==> src/rtl/instruction_loader.sv <==
// rtl/instruction_loader.sv - byte-stream to 32-bit instruction memory loader
//
// Purpose:
//   Accepts an instruction image as a stream of bytes (little-endian within
//   each 32-bit word), packs them into words and issues one write per word to
//   an instruction memory write port. A final partial word is zero-padded.
//   Bytes arriving after the memory is full are discarded and flag an error.
//
// Ports:
//   clock, reset     single clock, asynchronous active-high reset
//   start            one-cycle request to begin a load (ignored while loading)
//   in_valid/in_data/in_last/in_ready
//                    byte stream handshake; transfer when in_valid && in_ready
//   wr_en/wr_addr/wr_data
//                    one-cycle write strobe, byte address and assembled word;
//                    address/data hold their last values between writes
//   busy, done       state indicators (LOAD, DONE)
//   error            sticky overflow flag, cleared by the next start
//   word_count       words written in the current load

module instruction_loader #(
  parameter int SIZE = 64
) (
  input  logic                   clock,
  input  logic                   reset,
  input  logic                   start,
  input  logic                   in_valid,
  input  logic [7:0]             in_data,
  input  logic                   in_last,
  output logic                   in_ready,
  output logic                   wr_en,
  output logic [31:0]            wr_addr,
  output logic [31:0]            wr_data,
  output logic                   busy,
  output logic                   done,
  output logic                   error,
  output logic [$clog2(SIZE):0]  word_count
);

  localparam int WCW = $clog2(SIZE) + 1;
  localparam logic [WCW-1:0] SIZE_W = WCW'(SIZE);

  typedef enum logic [1:0] {
    S_IDLE = 2'd0,
    S_LOAD = 2'd1,
    S_DONE = 2'd2
  } state_t;

  state_t           state_q, state_d;
  logic [1:0]       lane_q, lane_d;
  // Only bytes 0..2 need holding; byte 3 goes straight into the write word.
  logic [23:0]      asm_q, asm_d;
  logic [WCW-1:0]   wc_q, wc_d;
  logic             err_q, err_d;
  logic             wr_en_q, wr_en_d;
  logic [31:0]      wr_addr_q, wr_addr_d;
  logic [31:0]      wr_data_q, wr_data_d;

  logic             accept;
  logic [31:0]      word_c;

  assign accept = (state_q == S_LOAD) && in_valid;

  always_comb begin
    state_d   = state_q;
    lane_d    = lane_q;
    asm_d     = asm_q;
    wc_d      = wc_q;
    err_d     = err_q;
    wr_en_d   = 1'b0;
    wr_addr_d = wr_addr_q;
    wr_data_d = wr_data_q;

    // Current partial word with the incoming byte dropped into its lane.
    // Unfilled upper lanes are zero because asm is cleared at every word start.
    word_c = {8'h00, asm_q};
    word_c[{lane_q, 3'b000} +: 8] = in_data;

    unique case (state_q)
      S_IDLE, S_DONE: begin
        if (start) begin
          state_d = S_LOAD;
          lane_d  = 2'd0;
          asm_d   = 24'h0;
          wc_d    = '0;
          err_d   = 1'b0;
        end
      end

      S_LOAD: begin
        if (accept) begin
          if (wc_q == SIZE_W) begin
            // Memory already full: drop the byte and stop.
            err_d   = 1'b1;
            state_d = S_DONE;
          end else if ((lane_q == 2'd3) || in_last) begin
            wr_en_d   = 1'b1;
            wr_addr_d = {{(32 - WCW - 2){1'b0}}, wc_q, 2'b00};
            wr_data_d = word_c;
            wc_d      = wc_q + 1'b1;
            lane_d    = 2'd0;
            asm_d     = 24'h0;
            if (in_last) begin
              state_d = S_DONE;
            end
          end else begin
            lane_d = lane_q + 2'd1;
            asm_d  = word_c[23:0];
          end
        end
      end

      default: begin
        state_d = S_IDLE;
      end
    endcase
  end

  always_ff @(posedge clock or posedge reset) begin
    if (reset) begin
      state_q   <= S_IDLE;
      lane_q    <= 2'd0;
      asm_q     <= 24'h0;
      wc_q      <= '0;
      err_q     <= 1'b0;
      wr_en_q   <= 1'b0;
      wr_addr_q <= 32'h0;
      wr_data_q <= 32'h0;
    end else begin
      state_q   <= state_d;
      lane_q    <= lane_d;
      asm_q     <= asm_d;
      wc_q      <= wc_d;
      err_q     <= err_d;
      wr_en_q   <= wr_en_d;
      wr_addr_q <= wr_addr_d;
      wr_data_q <= wr_data_d;
    end
  end

  // Status outputs decode straight from the state register.
  assign in_ready   = (state_q == S_LOAD);
  assign busy       = (state_q == S_LOAD);
  assign done       = (state_q == S_DONE);
  assign error      = err_q;
  assign wr_en      = wr_en_q;
  assign wr_addr    = wr_addr_q;
  assign wr_data    = wr_data_q;
  assign word_count = wc_q;

endmodule

==> config.mk <==
export PLATFORM = ihp-sg13g2
export DESIGN_NAME = instruction_loader
export DESIGN_NICKNAME = d
export VERILOG_FILES = /design/src/rtl/instruction_loader.sv
export SDC_FILE = /design/constraint.sdc
export NUM_CORES = 1
export LEC_CHECK = 0
export ABC_AREA = 1
export BUFFER_PORTS_ARGS = -buffer_cell sg13g2_buf_2
export CORE_UTILIZATION = 35
export CTS_BUF_LIST = sg13g2_buf_8
export DETAILED_ROUTE_END_ITERATION = 6
export PLACE_DENSITY_LB_ADDON = 0.2
export SLEW_MARGIN = 30
export SYNTH_ARGS = -nofsm -noshare
export SYNTH_HDL_FRONTEND = slang
export SYNTH_SLANG_ARGS = --single-unit
==> constraint.sdc <==
create_clock -name clock -period 1.9 [get_ports clock]
set_input_delay 0.38 -clock clock [delete_from_list [all_inputs] [get_ports clock]]
set_output_delay 0.38 -clock clock [all_outputs]
set_load 0.05 [all_outputs]
==> out/qor.yml, run 1 <==
hold_class: "flip-flop to flip-flop"
ir_worst_vdd_mv: 17.5
clock_path_buffers: 2
critPathBufInv: 3
start_util: 0.364
die_w_microns: 172
max_freq_mhz: 738
cts_made_buffers: 17
fp.coreArea_sq_um: 18000
status: "complete, but fails checks"
ys_types: 23
clk_latency_ns: 0.23
cp_cell_sequence: "nand2_2 > nor2_2 > o21ai_1 > nor2_1 > buf_2 > buf_2 > buf_1 > nor2_1 > a21oi_1"
htree_levels: 4
antenna_found_initial: 0
grt_pass1_vias: 3188
dp_hpwl_microns: 10100
grt_overflow: 0
path_delay_family: "simple AND/OR/NAND/NOR gates"
timing.setup.tns_ns: 0
crit_path_end_kind: "flip-flop"
timing.final.max_slew_violations: 0
wl_per_cell_microns: 25.0
drive_above_1_share: 0.188
worstPathArrival_ns: 1.46
worstPathMaxFanout: 7
dr.pass1.iters: 4
critPathRequiredTime_ns: 2.01
worst_setup_path_start_kind: "flip-flop"
vias_per_cell: 5.57
antenna_cells: 0
worst_pin_slew_ns: 0.366
period_needed_ns: 1.36
fp.dieH_microns: 172
ctsHoldBuffers: 0
post-cts-setup-buffers: 0
cts_root_buffer: "buf_8"
ys.warnings.count: 1
drcViolationCount: 0
dp_slack_ns: 0.413
p_leak_nw: 680
pin_count: 89
setup.worst_path.class: "flip-flop to flip-flop"
final_nets: 533
syn_inst: 408
p_per_area_nw_per_um2: 854
layout_worst_path_cycle_share: 0.714
fin_skew_ns: 0.00696
area_delta_synth_final_pct: 17.1
layout_setup_ws_ns: 0.544
finalHoldViolations: 0
holdWs_ns: 0.293
port_buffers: 63
drt_iter0_markers: 90
n_tap_cell: 0
avgSynthCellArea_sq_um: 16.1
nFillCells: 1149
violations: "max-fanout violations"
power.total_w: 0.00657
slowest_stage: "dfrbpq_1"
totalWireLength_microns: 13000
dieArea_sq_um: 29600
rsz0062_at_grt: "false"
clk_pin_slew_worst_paths_ns: 0.03
synth_area_sq_um: 6570
critPathMaxStageDelay_ns: 0.21
cts_sinks: 76
cts_resized: 0
finalSetupViolCount: 0
max_slew_margin: 0.854
grt_pass1_wl_microns: 20500
synth_seq_area_share: 0.567
ff2ff_setup_slack_ns: 0.54
num_vias: 2906
rows: 35
drv_fanout: 1
postRouteAntennaNets: 0
cts_tree: "done"
grt_start_max_net_pins: 17
place_congestion: 0.511
synth-seq-cells: 76
grt_usage: 0.0627
drv_cap: 0
[per-layer routing]
layer,wire (microns),up-vias,global-route usage
Metal1,-,1573,-
Metal2,6610,1316,0.143
Metal3,6340,17,0.111
Metal4,83,0,0
Metal5,0,-,0
[cells in the mapped netlist]
cell	n	area, sq um
dfrbpq_1	76	3720
o21ai_1	56	508
nor2_1	48	348
inv_1	46	250
a21oi_1	44	399
nand2_1	38	276
buf_1	29	210
nand3b_1	26	330
nand3_1	12	109
buf_2	7	63.5
buf_8	5	118
buf_4	4	58.1
nor2_2	4	43.5
nand2_2	3	32.7
nor3_1	2	18.1
a21o_1	1	12.7
and2_1	1	9.07
inv_2	1	7.26
inv_4	1	10.9
nand4_1	1	10.9
nor2b_1	1	9.07
nor3_2	1	16.3
tielo	1	7.26
[cell type report]
class	instances	area, sq um	share of cell area
multi-input combinational	238	2120	0.276
clock inverter	4	21.8	0.00283
sequential	76	3720	0.484
inverter	48	270	0.0351
timing repair buffer	114	974	0.127
tie	25	181	0.0236
clock buffer	17	401	0.0521
[worst min-delay path, stage by stage (launching register included)]
cell      delay, ns
dfrbpq_1       0.18
a21oi_1        0.05
nor2_1         0.03
[registers in the layout (all words and copies together) (netlist names)]
signal      flops
lane_q          2
wr_addr         7
wr_en           1
error           1
word_count      7
asm_q          24
wr_data        32
state_q         2
[cell usage in the layout, fill, tap and decap left out]
cell,synthesis,routed
dfrbpq_1,76,76
buf_2,7,68
o21ai_1,56,56
inv_1,46,49
nor2_1,48,48
a21oi_1,44,44
buf_1,29,44
nand2_1,38,38
nand3b_1,26,26
tielo,1,25
buf_8,5,18
nand3_1,12,12
nor2_2,4,4
nand2_2,3,3
inv_2,1,2
nor3_1,2,2
nor2b_1,1,1
inv_4,1,1
nor3_2,1,1
nand4_1,1,1
and2_1,1,1
a21o_1,1,1
buf_4,4,1
[report_power, final]
part           internal (W)  switching [W]
sequential          0.00298       0.000175
clock              0.000656       0.000425
combinational      0.000701        0.00164
total               0.00433        0.00224
[worst paths after layout]
check / start / endpoint / cells after the start
worst max-delay path: state_q[0] / wr_data[5] / 9
worst min-delay path: error / error / 2
worst max register to register: state_q[0] / wr_data[5] / 9
worst min register to register: error / error / 2
max in group asynchronous: reset / asm_q[17] / 4
min in group asynchronous: reset / wr_data[8] / 2
[metrics by stage]
| stage | cell area [sq um] | util | cells |
|---|---|---|---|
| 4_1_cts | 7690 | 0.427 | 522 |
| 5_1_grt | 7690 | 0.427 | 522 |
| 3_5_place_dp | 7270 | 0.403 | 501 |
| 6_report | 7690 | 0.427 | 522 |
| 3_3_place_gp | 7270 | 0.403 | 501 |
| 2_1_floorplan | 6750 | - | 432 |
[logic make-up (layout without fill, tap and decap cells)]
logic type,after synthesis,after routing,synth area share
simple gates,137,137,0.183
compound gates,101,101,0.140
buf+inv,93,183,0.109
flops,76,76,0.567
other cells,1,25,0.00110
(Power assumes the default switching activity.)
==> inputs of run 2 (changes only) <==
clock period = 1.25 ns   (was 1.9 ns; I/O delays follow)
==> run 2 against run 1 <==
Effect of this change: the run still ends with max-fanout violations unresolved; wire length fell by 0.47%; critical path depth is 5 lower; first-iteration DRC count is 57% higher; critical path type is now flip-flop to output port; largest cell class unchanged.
==> out/qor.yml, run 2 (synthesized netlist as in run 1, its figures left out) <==
grt_pass1_vias: 3089  # -3.1%
multi_input_area_sq_um: 2130  # +0.17%
worstPathArrival_ns: 0.88  # -0.58 ns
rsz0062_at_grt: "false"
post-cts-setup-buffers: 0  # unchanged
antenna_found_initial: 0  # unchanged
dr.pass1.iters: 4  # unchanged
p_int_w: 0.00670  # +55%
largest_reg_flops: 32  # unchanged
worstPathMaxFanout: 6  # -1
slowest_stage: "dfrbpq_1"
rows: 35  # unchanged
critPathMaxStageDelay_ns: 0.21  # about the same
final_cell_mix: "74 x dfrbpq_1, 74 x buf_2, 56 x o21ai_1"
wl_metal4_microns: 66  # -20%
hold_class: "input pin to flip-flop"
cts_made_buffers: 17  # unchanged
cts_sinks: 76  # unchanged
ctsHoldBuffers: 0  # unchanged
fp.dieH_microns: 172  # unchanged
power.total_w: 0.0101  # +54%
drt-metal2-wl_microns: 6630  # +0.27%
path_delay_family: "buffers and inverters"
num_vias: 2879  # -0.93%
nFillCells: 1126  # -2.0%
critPathBufInv: 3  # unchanged
grt_pass1_wl_microns: 20200  # -1.5%
clk_pin_slew_worst_paths_ns: 0.03  # about the same
n_tap_cell: 0  # unchanged
grt_start_max_net_pins: 17  # unchanged
layout_worst_path_cycle_share: 0.907
cts_tree: "done"
reg2reg_to: "lane_q[0]"
dieArea_sq_um: 29600  # unchanged
place_congestion: 0.519  # +1.5%
p_leak_nw: 673  # -0.97%
ff2ff_setup_slack_ns: 0.14  # -0.40 ns
clk_latency_ns: 0.23  # about the same
period_needed_ns: 1.13
drv_cap: 0  # unchanged
timing.setup.tns_ns: 0  # unchanged
metal3_length_microns: 6270  # -1.2%
clock_path_buffers: 2  # unchanged
finalHoldViolations: 0  # unchanged
worst_pin_slew_ns: 0.300  # -0.0658 ns
pin_count: 89  # unchanged
antenna_cells: 0  # unchanged
totalWireLength_microns: 13000  # -0.47%
p_clk_frac: 0.163  # -0.002
start_util: 0.364  # unchanged
port_buffers: 63  # unchanged
drcViolationCount: 0  # unchanged
max_freq_mhz: 882
drive_above_1_share: 0.222  # +0.0339
cts_root_buffer: "buf_8"
vias_per_cell: 5.45  # -2.1%
die_w_microns: 172  # unchanged
finalSetupViolCount: 0  # unchanged
fp.coreArea_sq_um: 18000  # unchanged
pwr-share-comb: 0.363  # +0.007
timing.final.max_slew_violations: 0  # unchanged
pwr-share-seq: 0.474  # -0.006
netSwitchingFraction: 0.338  # -0.00241
min_to: "state_q[1]"
postRouteAntennaNets: 0  # unchanged
netSwitchingPower_w: 0.00342  # +53%
wl_per_cell_microns: 24.6  # -1.6%
htree_levels: 4  # unchanged
final_nets: 539  # +1.1%
r2r_start: "word_count[0]"
status: "complete, but fails checks"
drt_iter0_markers: 141  # +57%
ff_latch_area_sq_um: 3730  # about the same
critPathRequiredTime_ns: 1.00  # -1.01 ns
drv_fanout: 1  # unchanged
setup.worst_path.class: "flip-flop to output port"
grt_overflow: 0  # unchanged
grt_usage: 0.0615  # -0.00118
hold_start: "start"
post-route-util: 0.436  # +0.00885
worst_setup_path_start_kind: "flip-flop"
cp_cell_sequence: "nand2_2 > buf_1 > inv_2 > buf_4"
cts_resized: 0  # unchanged
max_slew_margin: 0.880  # +0.0263
violations: "max-fanout violations"
ir_worst_vdd_mv: 7.47  # -57%
p_per_area_nw_per_um2: 1290  # +51%
rr_worst_depth: 9  # unchanged
area_delta_synth_final_pct: 19.5
dp_hpwl_microns: 10200  # +1.5%
crit_path_end_kind: "output port"
hold_depth: 3  # +1
fin_skew_ns: 0.00286  # -0.00410 ns
==> run 2: changes by cell type in the layout (fill, tap and decap cells not counted), sizes merged <==
cell and change:
buf +6
==> run 2: cell type report <==
class                   instances  area share
clock buffers                  17      0.0511
tie cells                      25      0.0231
multi-input cells             238       0.271
flip-flops and latches         76       0.474
repair buffers                120       0.143
clock inverters                 4     0.00277
inverters                      48      0.0349
==> run 2: per-stage QoR <==
step                std cells  setup slack [ns]  hold WS, ns  instance area, sq um
global placement          507            0.0364        0.285                  7390
global route              528            0.0147        0.209                  7850
floorplan                 432             0.121        0.280                  6750
CTS                       528            0.0129        0.214                  7820
finish                    528             0.117        0.226                  7850
detailed placement        507            0.0175        0.290                  7390
==> run 2: layer usage <==
layer   vias up  part of all wire  GRT usage
Metal5        -           0.00092          0
Metal4        2            0.0051          0
Metal3       16              0.48      0.109
Metal2     1282              0.51      0.140
Metal1     1579                 -          -
==> run 2: worst max-delay path by stage <==
stage | from | to | slack [ns] | cells past startpoint
final | state_q[0] | busy | 0.12 | 4
after global routing | word_count[0] | lane_q[1] | 0.01 | 9
after CTS | state_q[0] | in_ready | 0.01 | 4
after detailed placement | in_valid | wr_data[5] | 0.02 | 9
after global placement | in_valid | wr_data[29] | 0.04 | 9
after floorplan | word_count[6] | asm_q[12] | 0.12 | 8
==> run 2: power groups by stage <==
stage	Sequential [W]	Combinational (W)	Clock (W)
after floorplan	0.00579	0.00168	0
after global placement	0.00482	0.00365	0
after detailed placement	0.00483	0.00367	0
after CTS	0.00481	0.00369	0.00168
after global routing	0.00487	0.00402	0.00177
final	0.00479	0.00367	0.00165
==> run 2: worst min-delay path: cells and delay by family <==
| kind | cells | cell delay, ns |
|---|---|---|
| AND/OR/NAND/NOR | 1 | 0.04 |
| buffers and inverters | 1 | 0.06 |
| AO/OA/AOI/OAI | 1 | 0.07 |
==> inputs of run 3 (changes only) <==
CORE_UTILIZATION = 50   (was 35)
clock period = 0.92 ns   (was 1.25 ns; I/O delays follow)
==> run 3 against run 2 <==
Effect of this change: the run ends with max-fanout violations, negative setup slack unresolved; sequential share of layout area is 7.9 points lower; critical path depth grew 6; utilization is 32 points higher; non-clock buffer count increased by 64; power is 57% higher; die area decreased by 24%; cell area grew 20%; count of clock-buffer cells in the layout unchanged; wire length is 13% higher; clock power up 41%; setup slack worse by 0.31 ns.
==> out/qor.yml, run 3 (synthesized netlist as in run 1, its figures left out) <==
vias_per_cell: 5.50  # +0.91%
clk_latency_ns: 0.23  # about the same
violations: "max-fanout violations, negative setup slack"
worst_pin_slew_ns: 0.192  # -0.108 ns
nFillCells: 525  # -53%
final_cell_mix: "82 x buf_2, 67 x dfrbpq_1, 59 x buf_1"
die_w_microns: 150  # -13%
netSwitchingPower_w: 0.00538  # +57%
p_leak_nw: 284  # -58%
grt_usage: 0.0861  # +0.0246
worstPathMaxFanout: 8  # +2
p_int_w: 0.0105  # +57%
grt_start_max_net_pins: 17  # unchanged
clock_path_buffers: 2  # unchanged
drv_fanout: 1  # unchanged
drv_cap: 0  # unchanged
p_clk_frac: 0.147  # -0.016
largest_reg_flops: 32  # unchanged
critPathRequiredTime_ns: 1.02  # +0.02 ns
wl_per_cell_microns: 24.2  # -1.4%
worstPathArrival_ns: 1.21  # +0.33 ns
timing.final.max_slew_violations: 0  # unchanged
cts_sinks: 76  # unchanged
hold_start: "in_data[6]"
netSwitchingFraction: 0.338  # about the same
cts_made_buffers: 17  # unchanged
reg2reg_to: "wr_data[27]"
rows: 29  # -17%
crit_path_end_kind: "flip-flop"
pwr-share-seq: 0.414  # -0.060
timing.setup.tns_ns: -7.46  # -7.46 ns
htree_levels: 4  # unchanged
hold_depth: 3  # unchanged
status: "complete, but fails checks"
max_freq_mhz: 901
fp.coreArea_sq_um: 12500  # -31%
start_util: 0.525  # +0.160
multi_input_area_sq_um: 2380  # +12%
ir_worst_vdd_mv: 16.1  # +110%
dieArea_sq_um: 22400  # -24%
worst_setup_path_start_kind: "flip-flop"
hold_class: "input pin to flip-flop"
antenna_found_initial: 0  # unchanged
cts_tree: "done"
dr.pass1.iters: 4  # unchanged
num_vias: 3318  # +15%
fin_skew_ns: 0.00474  # +0.00188 ns
grt_overflow: 0  # unchanged
area_delta_synth_final_pct: 43.8
cts_root_buffer: "buf_8"
grt_pass1_vias: 3411  # +10%
final_nets: 603  # +12%
post-route-util: 0.755  # +0.319
dp_slack_ns: -0.211  # -0.228 ns
max_slew_margin: 0.923  # +0.0431
rsz0062_at_grt: "true"
port_buffers: 63  # unchanged
n_tap_cell: 0  # unchanged
place_congestion: 0.515  # -0.68%
layout_worst_path_cycle_share: 1.21
setup.worst_path.class: "flip-flop to flip-flop"
finalSetupViolCount: 74  # +74
drive_above_1_share: 0.373  # +0.152
grt_pass1_wl_microns: 21800  # +7.9%
r2r_start: "state_q[1]"
dp_hpwl_microns: 10600  # +3.6%
period_needed_ns: 1.11
ff2ff_setup_slack_ns: -0.19  # -0.33 ns
power.total_w: 0.0159  # +57%
rr_worst_depth: 10  # +1
finalHoldViolations: 0  # unchanged
min_to: "wr_data[30]"
pwr-share-comb: 0.439  # +0.076
fp.dieH_microns: 150  # -13%
drt_iter0_markers: 199  # +41%
drcViolationCount: 0  # unchanged
antenna_cells: 0  # unchanged
postRouteAntennaNets: 0  # unchanged
layout_setup_ws_ns: -0.190  # -0.307 ns
clk_pin_slew_worst_paths_ns: 0.03  # about the same
ff_latch_area_sq_um: 3740  # +0.34%
p_per_area_nw_per_um2: 1680  # +31%
pin_count: 89  # unchanged
totalWireLength_microns: 14600  # +13%
final_common_cell: "buf_2"
run 3: cell types whose count changed in the layout (fill, tap and decap cells not counted), moves of 7 or more:
cell      previous run  this run
dfrbpq_2             2         9
dfrbpq_1            74        67
inv_1               47        56
nor2_1              47        14
a21oi_1             44        25
nor2_2               5        38
buf_8               22        45
buf_1               36        59
buf_16               0        11
a21oi_2              0        19
buf_2               74        82
run 3: critical path, stage by stage, from the launching register on:
cell	delay (ns)
dfrbpq_2	0.19
inv_4	0.03
nand2_2	0.07
nor2_2	0.09
o21ai_1	0.08
nor2_2	0.09
buf_2	0.10
buf_8	0.10
buf_8	0.08
nand3_1	0.11
o21ai_1	0.06
run 3: routing by layer:
layer   wire length (microns)  share of wire  track usage  vias up
Metal3                   6260           0.43        0.140       59
Metal4                    299          0.020            0        0
Metal1                      -              -            -     1726
Metal2                   8060           0.55        0.213     1533
Metal5                      0              0            0        -
run 3: stage by stage:
stage	hold WS (ns)	std cells	area, sq um
floorplan	0.280	432	6870
global placement	0.276	556	7990
detailed placement	0.281	556	7990
CTS	0.152	594	8710
global route	0.165	603	9450
finish	0.164	603	9450
run 3: what timing repair did:
item	4_1_cts	5_1_grt
setup endpoints to repair	76	78
pin swaps	12	12
hold buffers	0	0
resized for setup	34	93
setup buffers	6	10
cloned	0	0
run 3: power groups by stage:
stage	registers, W	logic [W]	clock network, W
2_1_floorplan	0.00788	0.00241	0
3_3_place_gp	0.00654	0.00557	0
3_5_place_dp	0.00656	0.00569	0
4_1_cts	0.00654	0.00603	0.00236
5_1_grt	0.00669	0.00745	0.00249
6_report	0.00659	0.00699	0.00233
run 3: layout make-up:
class	count	area share
Multi-Input combinational cell	238	0.251
Inverter	48	0.0301
Timing Repair Buffer	184	0.253
Clock inverter	15	0.00864
Tie cell	25	0.0192
Sequential cell	76	0.396
Clock buffer	17	0.0424
run 3: how the worst max path moves through the flow:
stage | from | endpoint | cells past startpoint | slack, ns
CTS | state_q[1] | asm_q[20] | 9 | -0.13
finish | state_q[1] | wr_data[27] | 10 | -0.19
global route | state_q[1] | wr_data[27] | 10 | -0.26
global placement | state_q[1] | asm_q[21] | 9 | -0.14
detailed placement | state_q[1] | asm_q[15] | 9 | -0.21
floorplan | word_count[6] | asm_q[12] | 8 | -0.09
